## src/rtl/space_monsters_pkg.sv

```systemverilog
// space_monsters_pkg
// Shared definitions for the enemy fire scheduler.
//   - fs_state_e : one-hot scheduler states
//   - N_MON_DEF  : default monster count
//   - CD_L1_DEF / CD_L2_DEF : default per-level cooldowns, in frames
//   - cd_for_level() : selects the cooldown reload value for a level
package space_monsters_pkg;

    localparam int N_MON_DEF = 5;
    localparam int CD_L1_DEF = 60;
    localparam int CD_L2_DEF = 30;

    typedef enum logic [3:0] {
        FS_IDLE = 4'b0001,
        FS_COOL = 4'b0010,
        FS_SEL  = 4'b0100,
        FS_REQ  = 4'b1000
    } fs_state_e;

    function automatic logic [7:0] cd_for_level(input logic lvl, input int cd1, input int cd2);
        return lvl ? 8'(cd2) : 8'(cd1);
    endfunction

endpackage

```

## src/rtl/monster_fire_scheduler_rr_pick.sv

```systemverilog
// rr_pick
// Combinational round-robin first-set finder. Searches mask_i starting at
// last_i+1 and wrapping modulo N. With last_i = N-1 it returns the
// lowest set bit, which makes it usable as a plain priority encoder.
// Ports:
//   mask_i  [N]  : candidate mask
//   last_i  [LW] : previous winner; the search starts just after it
//   valid_o      : some bit of mask_i is set
//   idx_o   [LW] : index of the winner (0 when valid_o is low)
module rr_pick
    import space_monsters_pkg::*;
#(
    parameter int N  = N_MON_DEF,
    parameter int LW = 3
) (
    input  logic [N-1:0]  mask_i,
    input  logic [LW-1:0] last_i,
    output logic          valid_o,
    output logic [LW-1:0] idx_o
);

    int pos;

    // Walk from the farthest position back to the nearest so the nearest
    // set bit is the last one written and therefore wins.
    always_comb begin
        valid_o = 1'b0;
        idx_o   = '0;
        pos     = 0;
        for (int k = N; k >= 1; k--) begin
            pos = (int'(last_i) + k) % N;
            if (((mask_i >> pos) & N'(1)) != '0) begin
                valid_o = 1'b1;
                idx_o   = LW'(pos);
            end
        end
    end

endmodule

```

## src/rtl/monster_fire_scheduler.sv

```systemverilog
// monster_fire_scheduler
// Decides when an enemy monster fires and which one, then requests an
// enemy bullet slot from the bullet datapath over a req/ack handshake.
// Shooters are picked round-robin among live monsters; shots are paced by
// a per-level frame cooldown; enemy bullet slot occupancy is tracked here.
//
// state   | meaning
// --------+-----------------------------------------------------------
// FS_IDLE | game not running; slot tracking flushed; loads cooldown on run
// FS_COOL | counting frame ticks down to zero
// FS_SEL  | looking for a live shooter and a free slot
// FS_REQ  | fire_req held with stable monster/slot until fire_ack
//
// Ports:
//   clk_i, rst_ni        : clock, asynchronous active-low reset
//   run_i                : high during L1/L2; low returns to idle
//   level_i              : 0 = L1, 1 = L2; sampled at each cooldown reload
//   frame_tick_i         : one pulse per video frame
//   alive_i     [N_MON]  : live-monster mask
//   slot_free_i [NSLOT]  : per-slot pulse when a bullet expires or hits
//   fire_ack_i           : datapath accepted the request
//   fire_req_o           : launch request
//   fire_mon_o  [MW]     : shooting monster
//   fire_slot_o [SW]     : target slot
//   slot_busy_o [NSLOT]  : slot occupancy mask
//   shots_o     [8]      : shots fired, wrapping
module monster_fire_scheduler
    import space_monsters_pkg::*;
#(
    parameter int N_MON = N_MON_DEF,
    parameter int NSLOT = 2,
    parameter int CD_L1 = CD_L1_DEF,
    parameter int CD_L2 = CD_L2_DEF,
    localparam int MW   = $clog2(N_MON),
    localparam int SW   = (NSLOT > 1) ? $clog2(NSLOT) : 1
) (
    input  logic             clk_i,
    input  logic             rst_ni,
    input  logic             run_i,
    input  logic             level_i,
    input  logic             frame_tick_i,
    input  logic [N_MON-1:0] alive_i,
    input  logic [NSLOT-1:0] slot_free_i,
    input  logic             fire_ack_i,
    output logic             fire_req_o,
    output logic [MW-1:0]    fire_mon_o,
    output logic [SW-1:0]    fire_slot_o,
    output logic [NSLOT-1:0] slot_busy_o,
    output logic [7:0]       shots_o
);

    fs_state_e        state_q, state_d;
    logic [7:0]       cd_q, cd_d;
    logic [MW-1:0]    last_q, last_d;
    logic             fire_req_q, fire_req_d;
    logic [MW-1:0]    fire_mon_q, fire_mon_d;
    logic [SW-1:0]    fire_slot_q, fire_slot_d;
    logic [NSLOT-1:0] slot_busy_q, slot_busy_d;
    logic [7:0]       shots_q, shots_d;

    logic             mon_valid;
    logic [MW-1:0]    mon_idx;
    logic             slot_valid;
    logic [SW-1:0]    slot_idx;
    logic [7:0]       cd_reload;

    assign cd_reload = cd_for_level(level_i, CD_L1, CD_L2);

    rr_pick #(.N(N_MON), .LW(MW)) u_mon_pick (
        .mask_i  (alive_i),
        .last_i  (last_q),
        .valid_o (mon_valid),
        .idx_o   (mon_idx)
    );

    // Pointer pinned at the top index turns the round-robin search into a
    // lowest-free-slot search.
    rr_pick #(.N(NSLOT), .LW(SW)) u_slot_pick (
        .mask_i  (~slot_busy_q),
        .last_i  (SW'(NSLOT - 1)),
        .valid_o (slot_valid),
        .idx_o   (slot_idx)
    );

    always_comb begin
        state_d     = state_q;
        cd_d        = cd_q;
        last_d      = last_q;
        fire_req_d  = fire_req_q;
        fire_mon_d  = fire_mon_q;
        fire_slot_d = fire_slot_q;
        shots_d     = shots_q;
        // Freeing applies first so an ack to another slot in the same
        // cycle still lands; freeing an idle slot is a no-op.
        slot_busy_d = slot_busy_q & ~slot_free_i;

        if (!run_i) begin
            // Leaving the game wins over everything, including an ack
            // arriving in the same cycle.
            state_d     = FS_IDLE;
            fire_req_d  = 1'b0;
            slot_busy_d = '0;
        end else begin
            case (state_q)
                FS_IDLE: begin
                    slot_busy_d = '0;
                    cd_d        = cd_reload;
                    state_d     = FS_COOL;
                end
                FS_COOL: begin
                    if (cd_q == 8'd0) begin
                        state_d = FS_SEL;
                    end else if (frame_tick_i) begin
                        cd_d = cd_q - 8'd1;
                    end
                end
                FS_SEL: begin
                    if (mon_valid && slot_valid) begin
                        fire_mon_d  = mon_idx;
                        fire_slot_d = slot_idx;
                        fire_req_d  = 1'b1;
                        state_d     = FS_REQ;
                    end
                end
                FS_REQ: begin
                    // The request is never retracted if the shooter dies.
                    if (fire_ack_i) begin
                        slot_busy_d = slot_busy_d | (NSLOT'(1) << fire_slot_q);
                        last_d      = fire_mon_q;
                        shots_d     = shots_q + 8'd1;
                        cd_d        = cd_reload;
                        fire_req_d  = 1'b0;
                        state_d     = FS_COOL;
                    end
                end
                default: begin
                    state_d     = FS_IDLE;
                    fire_req_d  = 1'b0;
                    slot_busy_d = '0;
                end
            endcase
        end
    end

    always_ff @(posedge clk_i or negedge rst_ni) begin
        if (!rst_ni) begin
            state_q     <= FS_IDLE;
            cd_q        <= 8'd0;
            last_q      <= MW'(N_MON - 1);
            fire_req_q  <= 1'b0;
            fire_mon_q  <= '0;
            fire_slot_q <= '0;
            slot_busy_q <= '0;
            shots_q     <= 8'd0;
        end else begin
            state_q     <= state_d;
            cd_q        <= cd_d;
            last_q      <= last_d;
            fire_req_q  <= fire_req_d;
            fire_mon_q  <= fire_mon_d;
            fire_slot_q <= fire_slot_d;
            slot_busy_q <= slot_busy_d;
            shots_q     <= shots_d;
        end
    end

    assign fire_req_o  = fire_req_q;
    assign fire_mon_o  = fire_mon_q;
    assign fire_slot_o = fire_slot_q;
    assign slot_busy_o = slot_busy_q;
    assign shots_o     = shots_q;

endmodule

```

## config.mk

```make
export PLATFORM = ihp-sg13g2
export DESIGN_NAME = monster_fire_scheduler
export DESIGN_NICKNAME = d
export VERILOG_FILES = /design/src/rtl/space_monsters_pkg.sv /design/src/rtl/monster_fire_scheduler_rr_pick.sv /design/src/rtl/monster_fire_scheduler.sv
export SDC_FILE = /design/constraint.sdc
export NUM_CORES = 1
export LEC_CHECK = 0
export BUFFER_PORTS_ARGS = -buffer_cell sg13g2_buf_2
export CORE_MARGIN = 20
export CORE_UTILIZATION = 40
export CTS_CLUSTER_SIZE = 5
export DETAILED_ROUTE_END_ITERATION = 8
export PLACE_DENSITY = 0.61
export SETUP_SLACK_MARGIN = 0.3
export SYNTH_ARGS = -nofsm -noshare
export SYNTH_HDL_FRONTEND = slang
export SYNTH_SLANG_ARGS = --single-unit
export TNS_END_PERCENT = 1
```

## constraint.sdc

```tcl
create_clock -name clk_i -period 3.3 [get_ports clk_i]
set_input_delay 0.66 -clock clk_i [delete_from_list [all_inputs] [get_ports clk_i]]
set_output_delay 0.66 -clock clk_i [all_outputs]
set_load 0.02 [all_outputs]
```

Word-level counts from Yosys, hierarchy flattened
Index checks and enable logic that the tools add are counted.

Register bits: 30. Bits of input ports: 13. Logic and storage cells: 81.

Multiplexer cells: 30. Add/subtract/negate cells: 7. Reductions and logical operators: 10. Div/mod/pow operators: 5. Shifts and indexed selects: 6. Bitwise logic cells: 4. Equality and inequality tests: 11.

Operators with widths (number): 32-bit by 4-bit modulo with 32-bit output (second input constant) (5); 5-bit by 32-bit >> shifter with 1-bit output (5); 8-bit two-way mux (3); 8-bit one-hot mux with 3 select lines (1); 4-bit two-way mux (4); 4-bit one-hot mux with 4 select lines (1); 3-bit two-way mux (5); 3-bit AND reduction (4); 1-bit two-way mux (11); 3-bit inequality test (second input constant) (3); 3-bit by 2-bit adder with 4-bit output (second input constant) (2); 3-bit by 3-bit adder with 4-bit output (second input constant) (2); 8-bit by 1-bit adder with 8-bit output (second input constant) (1); 8-bit logical NOT (1); 2-bit inequality test (second input constant) (4); 8-bit by 1-bit subtractor with 8-bit output (second input constant) (1); 6-bit two-way mux (1); 5-bit AND reduction (1); 3-bit by 1-bit adder with 4-bit output (second input constant) (1); 4-bit by 1-bit == test with 1-bit output (second input constant) (1); 4-bit by 2-bit == test with 1-bit output (second input constant) (1); 4-bit by 3-bit == test with 1-bit output (second input constant) (1); 4-bit == test (second input constant) (1); 2-bit two-way mux (2); other kinds (9) (11).

Depth between registers and ports, before layout
Gate-level depths: netlist of run 1.

Word-level depth: 12. Depth in mapped cells: 10. Depth with buffers taken out: 7.

By module
Synthesis of run 1 repeated with hierarchy kept, for this count alone.

Cell total of the unflattened synthesis: 259. Area total of the unflattened synthesis: 3902.5 um^2.

By module, submodules not included: monster_fire_scheduler (instances 1, cells each 154, area each 2723.3 um^2); rr_pick (u_mon_pick) (instances 1, cells each 102, area each 1155.6 um^2); rr_pick (u_slot_pick) (instances 1, cells each 3, area each 23.6 um^2).

Least setup slack after synthesis of run 1
OpenSTA, ideal clock, no wires.

Kind: input-to-reg. Start point: input alive_i[3]. End point: register fire_mon_q[0], in the netlist fire_mon_o[0]. Path slack: 1.585 ns. Arrival: 1.596 ns. Setup time: 0.118 ns. Path buffers: 2. Cell stages on the path: 8. Path through: buf_2 -> mux2_1 -> mux4_1 -> nor2_2 -> and4_1 -> buf_4 -> nor2_2 -> mux2_1.

Longest elaborated chain between the ends: 8. Elaborated cells between the ends (all ways): 17.

RTL lines: from (decl) (line monster_fire_scheduler.sv:42) `input logic [N_MON-1:0] alive_i,`; 5-bit by 32-bit >> shifter with 1-bit output (line monster_fire_scheduler_rr_pick.sv:32) `if (((mask_i >> pos) & N'(1)) != '0) begin`; 1-bit two-way mux (5 in series) (line monster_fire_scheduler_rr_pick.sv:32); 1-bit logical AND (line monster_fire_scheduler.sv:118) `if (mon_valid && slot_valid) begin`; 3-bit AND reduction (no line); to (signal assigned) (line monster_fire_scheduler.sv:160) `fire_mon_q <= fire_mon_d;`; to (decl) (line monster_fire_scheduler.sv:56) `logic [MW-1:0] fire_mon_q, fire_mon_d;`.

Several ways; a longest one is shown, not always the timed one. A chain may end at the register's enable or synchronous reset.

Final worst setup path of run 1
Start point: input alive_i[3]. End point: register fire_mon_q[2], in the netlist fire_mon_o[2].

Same word-level chain as after synthesis.

==> results.toml, run 1 <==
[status]
status = "complete, no violations"

[grt]
grt_pass1_wl_um = 10300
grt_max_degree = 9
grt_pass1_vias = 1725
grt_antenna_before_repair = 0
grt_use_total_pct = 5.05
gr-total-overflow = 0

[cts]
cts_hold_buf = 0
root_buffer = "buf_4"
cts_tree = "built"
ctsHtreeMaxLevel = 3
clock_sinks = 30
ctsResizeCount = 0
cts_buffers = 9
clkLatencyLatePin_ns = 0.22
clock_tree.buffer_depth = 2
postCtsSetupBuffers = 0
path_clk_slew_ns = 0.04

[floorplan]
taps = 0
die_area_sq_um = 18600
boundaryPins = 28
die_w_um = 136
initial_core_util_pct = 42.7
core.rowCount = 24
core_sq_um = 8710
dieHeight_um = 136

[sta]
fin_tns_setup_ns = 0
drv_slew = 0
rsz0062_at_grt = "no"
period_share_pct = 52.2
max_slew_margin_pct = 90.3
worst_pin_slew_ns = 0.242
skew_ns = 0.00509
min_period_ns = 1.72
hold_viol = 0
fmax_mhz = 580
setup_slack_ns = 1.58
fanout_violations = 0
setup_viol_count_final = 0

[cells_and_area]
fill_cells = 538
regArea_sq_um = 1470
num-nets-final = 297
multi_input_area_sq_um = 2020
drive_gt1_share_pct = 16.5
diodes = 0
syn_to_final_growth_pct = 8.93
fin_util_pct = 46.5

[critical_path]
reg2reg_slack_ns = 1.60
endpoint = "fire_mon_o[2]"
arrival_ns = 1.82
cp-start-kind = "primary input"
required_ns = 3.40
endpoint_kind = "flip-flop"
critPathLaunch = "alive_i[3]"
reg2reg_to = "fire_mon_o[2]"
crit_fanout = 8
rr_worst_depth = 8
worstSetupPathType = "primary input to flip-flop"
r2r-start = "last_q[1]"

[yosys]
synth.most_common_cell = "dfrbpq_1"
netlist_area_sq_um = 3720
netlist_top_cells_count = "dfrbpq_1, o21ai_1, a21oi_1"
synthCells = 242
syn_nets = 255
ys_types = 36
synth_xor_area_share_pct = 3.51
synth_comb_area_leader = "simple AND/OR/NAND/NOR gates"
yosysTopAreaCell = "dfrbpq_1"
avgSynthCellArea_sq_um = 15.4
ys_ff_latch = 30
synthFlopType = "dfrbpq_1"
netlist.area_leader.share_pct = 39.5
synth_compound_area_share_pct = 17.3
yosys_warnings = 1
synth_area_leaders = "dfrbpq_1, o21ai_1, a21oi_1, mux2_1, nand2_1"
synth_mux_area_share_pct = 8.98
yosys.area_share.simple_pct = 24.5
ys_seq_area_share_pct = 39.5

[power]
p_sw_mw = 0.134
swShare_pct = 17.5
clock_power_share_pct = 24.2
ir_worst_vdd_mv = 3.41
leakagePower_nw = 307
cellPowerDensity_nw_per_um2 = 190
p_seq_share_pct = 67.5
pwr-share-comb_pct = 8.4
p_int_mw = 0.635

[run]
maxCapViolations = 0

[drt]
drt_iter0_markers = 90
wl_per_cell_um = 22.7
via_count = 1744
drc_errors = 0
wl_metal2_um = 3270
first_pass_iters = 4
wl_metal3_um = 3050
ant_nets = 0
top_layer_used = "Metal4"
via_per_inst = 6.14
wl_um = 6440
dr_wl_metal4_um = 120

[place]
numPortBuffers = 27
gp_congestion = 0.500
dp_hpwl_um = 5040
place_ws_ns = 1.38

[hold_path]
hold_class = "flip-flop to flip-flop"
metrics by stage:
| step | instance area, sq um | instances | total power, mW | hold WS (ns) |
|---|---|---|---|---|
| 3_5_place_dp | 3910 | 273 | 0.588 | 0.271 |
| 5_1_grt | 4050 | 284 | 0.802 | 0.297 |
| 3_3_place_gp | 3910 | 273 | 0.588 | 0.266 |
| 4_1_cts | 4050 | 284 | 0.777 | 0.281 |
| 6_report | 4050 | 284 | 0.769 | 0.277 |
| 2_1_floorplan | 3720 | 242 | 0.564 | 0.255 |
sequential cells by signal (all words and copies together), names as in the netlist:
| name | flops |
|---|---|
| shots_o | 8 |
| cd_q | 8 |
| state_q | 4 |
| fire_mon_o | 3 |
| fire_req_o | 1 |
| slot_busy_o | 2 |
| last_q | 3 |
| fire_slot_o | 1 |
layout make-up:
cell class	count	area share, %
timing repair buffer	42	8.73
inverter	12	1.66
sequential	30	36.3
clock buffer	9	3.22
multi-input combinational	189	49.8
clock inverter	2	0.269
cell families (layout without fill, tap and decap cells):
family,Yosys count,count (layout)
mux,15,15
compound gates,66,66
buf+inv,23,65
xor+xnor,9,9
simple gates,99,99
flops,30,30
cell usage in the layout, fill, tap and decap left out, drive strengths merged, types with 5 or more instances in the layout:
cell type   n
nand2b      9
inv        14
xnor2       6
a21o        5
nand4       5
o21ai      26
mux2       12
nand3       9
nor2b      14
nor3        6
and2       11
a21oi      26
dfrbpq     30
nand2      16
buf        51
a22oi       8
nor2       19
per-layer routing:
layer   vias to the layer above  global-route usage [%]
Metal1                      967                       -
Metal2                      754                    11.6
Metal3                       23                    8.85
Metal4                        0                       0
Metal5                        -                       0
power by group through the flow:
stage,sequential (mW),clock [mW],combinational [mW]
after floorplan,0.521,0,0.0430
after global placement,0.524,0,0.0645
after detailed placement,0.524,0,0.0645
after CTS,0.519,0.194,0.0647
after global routing,0.521,0.209,0.0724
final,0.519,0.186,0.0644
worst min-delay path by stage:
| stage | start | endpoint | slack [ns] | cells past startpoint |
|---|---|---|---|---|
| after floorplan | cd_q[7] | cd_q[7] | 0.25 | 1 |
| after global placement | cd_q[7] | cd_q[7] | 0.27 | 1 |
| after detailed placement | cd_q[7] | cd_q[7] | 0.27 | 1 |
| after CTS | cd_q[7] | cd_q[7] | 0.28 | 1 |
| after global routing | cd_q[7] | cd_q[7] | 0.30 | 1 |
| final | cd_q[7] | cd_q[7] | 0.28 | 1 |
worst max-delay path, cell delays in order:
cell,delay [ns]
buf_2,0.07
buf_1,0.15
nor2b_1,0.18
a22oi_1,0.10
nand4_1,0.08
nand4_1,0.13
and4_1,0.17
nor2_2,0.12
mux2_1,0.17
(Power assumes the default switching activity.)
==> run 2, diff against run 1 <==
ABC_AREA = 1   (was unset)
clock period = 1.6 ns   (was 3.3 ns; I/O delays follow)
==> run 2 against run 1 <==
- sequential cell count stayed put
- clock skew hardly changed
- wire length is 14% higher
- largest cell class unchanged
- critical path type is now flip-flop to flip-flop
- critical endpoint is now fire_mon_o[1]
- register-to-register slack worse by 1.5 ns
- sequential power is 140% higher
- power grew to 2.8 times the previous value
- largest power group unchanged
==> results.toml, run 2 <==
[cts]
cts_buffers = 9
ctsHtreeMaxLevel = 3
path_clk_slew_ns = 0.04
root_buffer = "buf_4"
clock_tree.buffer_depth = 2
clock_sinks = 30
cts_tree = "built"
clkLatencyLatePin_ns = 0.22

[grt]
gr-total-overflow = 0
grt_pass1_wl_um = 11500
grt_pass1_vias = 1974
grt_antenna_before_repair = 0
grt_max_degree = 9
grt_use_total_pct = 5.66

[drt]
drc_errors = 0
via_per_inst = 5.37
drt_iter0_markers = 122
wl_um = 7350
wl_per_cell_um = 19.8
via_count = 1992
first_pass_iters = 4
ant_nets = 0

[power]
p_seq_share_pct = 56.5
clock_power_share_pct = 18.0
pwr-share-comb_pct = 25.5
cellPowerDensity_nw_per_um2 = 479
p_sw_mw = 0.561
swShare_pct = 26.0
ir_worst_vdd_mv = 3.17
leakagePower_nw = 274
p_int_mw = 1.60

[cells_and_area]
multi_input_area_sq_um = 1920
fill_cells = 528
num-nets-final = 384
syn_to_final_growth_pct = 24.9
final_common_cell = "nand2_1"
layoutNonFillerInstCount = 371
layout_common_cells = "nand2_1, buf_1, buf_2"
drive_gt1_share_pct = 29.4
diodes = 0
regArea_sq_um = 1480

[sta]
fmax_mhz = 669
period_share_pct = 93.4
min_period_ns = 1.49
hold_viol = 0
drv_slew = 0
skew_ns = 0.00472
setup_viol_count_final = 0
fanout_violations = 0
max_slew_margin_pct = 91.1
setup_slack_ns = 0.106
rsz0062_at_grt = "yes"
worst_pin_slew_ns = 0.222

[critical_path]
rr_worst_depth = 16
critPathLaunch = "last_q[2]"
reg2reg_to = "fire_mon_o[1]"
critPathMostFrequentCell = "buf_1"
crit_slowest_cell = "dfrbpq_2"
cp-start-kind = "flip-flop"
required_ns = 1.71
arrival_ns = 1.60
r2r-start = "last_q[2]"
worstSetupPathType = "flip-flop to flip-flop"
reg2reg_slack_ns = 0.11
endpoint = "fire_mon_o[1]"
slowest_delay_ns = 0.21
crit_fanout = 5
cp_cell_sequence = "buf_8 > inv_4 > nor2_1 > o21ai_1 > nand2_1 > o21ai_1 > buf_1 > buf_1 > buf_1 > buf_2 > buf_2 > nand2_2 > nand2b_1 > nand2b_1 > nand2_2 > nand2_1"
endpoint_kind = "flip-flop"

[yosys]
netlist.area_leader.share_pct = 40.7
synth_area_leaders = "dfrbpq_1, nand2_1, nor2_1, nand2_2, o21ai_1"
synthCells = 274
netlist_top_cells_count = "nand2_1, dfrbpq_1, nor2_1"
synthFlopType = "dfrbpq_1"
yosysTopAreaCell = "dfrbpq_1"
ys_seq_area_share_pct = 40.7
synth.most_common_cell = "nand2_1"
syn_nets = 287
ys_ff_latch = 30
ys_types = 25
yosys_warnings = 1
netlist_area_sq_um = 3610
avgSynthCellArea_sq_um = 13.2

[floorplan]
core.rowCount = 24
die_w_um = 135
boundaryPins = 28
taps = 0
core_sq_um = 8580
die_area_sq_um = 18200
dieHeight_um = 135
initial_core_util_pct = 42.1

[place]
dp_hpwl_um = 5280
dp.cells = 313
numPortBuffers = 27
gp_congestion = 0.484
place_ws_ns = 0.0799

[hold_path]
hold_class = "flip-flop to flip-flop"

[status]
status = "complete, no violations"

[run]
maxCapViolations = 0
==> run 2: cell types whose count changed after synthesis, sizes merged, moves of 5 or more <==
cell	change
nand2	+67
inv	+25
nor2	+21
a21oi	-13
mux2	-12
and2	-11
buf	-9
o21ai	-8
nand3	+6
nand2b	-5
nor2b	-5
==> run 2: repair_timing <==
item / 4_1_cts / 5_1_grt
gates resized for setup: 14 / 12
setup buffers: 35 / 12
pin swaps: 15 / 11
endpoints found under the setup margin: 18 / 19
hold buffers: 0 / 0
==> run 2: critical path: cells and delay by family (launching register included) <==
kind,cells,cell delay (ns)
flops,1,0.21
compound gates,2,0.27
simple gates,7,0.37
buf+inv,7,0.52
==> run 2: worst min path at each step <==
stage                          end  cells after the start           start
global placement           cd_q[7]                      2         cd_q[7]
finish                     cd_q[7]                      2         cd_q[7]
CTS                        cd_q[7]                      2         cd_q[7]
floorplan                  cd_q[7]                      2         cd_q[7]
detailed placement         cd_q[7]                      2         cd_q[7]
global route        slot_busy_o[1]                      3  slot_free_i[1]
==> run 2: power by group through the flow <==
stage | Clock [mW] | Combinational, mW | Sequential, mW
finish | 0.388 | 0.551 | 1.22
global route | 0.425 | 0.617 | 1.23
CTS | 0.398 | 0.521 | 1.22
detailed placement | 0 | 0.468 | 1.23
global placement | 0 | 0.466 | 1.23
floorplan | 0 | 0.317 | 1.24
==> run 2: kinds of logic (layout without fill, tap and decap cells) <==
kind of cell	count (synthesis)	after routing	synth area share (%)
flip-flops	30	30	40.7
AO/OA/AOI/OAI	38	38	10.6
AND/OR/NAND/NOR	157	157	37.0
XOR/XNOR	10	10	4.02
buffers and inverters	39	136	7.69
==> run 2: through the flow <==
stage | power (mW) | area [sq um] | util (%) | TNS, ns | hold WS (ns)
detailed placement | 1.70 | 3920 | 45.7 | 0 | 0.262
global placement | 1.69 | 3920 | 45.7 | 0 | 0.254
CTS | 2.14 | 4360 | 50.8 | 0 | 0.280
global route | 2.27 | 4510 | 52.5 | -0.00229 | 0.291
floorplan | 1.55 | 3610 | - | 0 | 0.246
finish | 2.16 | 4510 | 52.5 | 0 | 0.274
==> run 2: per-layer routing <==
layer,GRT usage [%],wire length [um],vias up
Metal1,-,-,1080
Metal2,15.1,4060,866
Metal3,8.40,2970,46
Metal4,0,312,0
Metal5,0,0,-
==> run 2: layout make-up <==
type / count / area share [%]
inverters: 37 / 5.23
clock inverters: 2 / 0.242
multi-input cells: 205 / 42.5
flip-flops and latches: 30 / 32.7
clock buffers: 9 / 2.90
repair buffers: 88 / 16.4
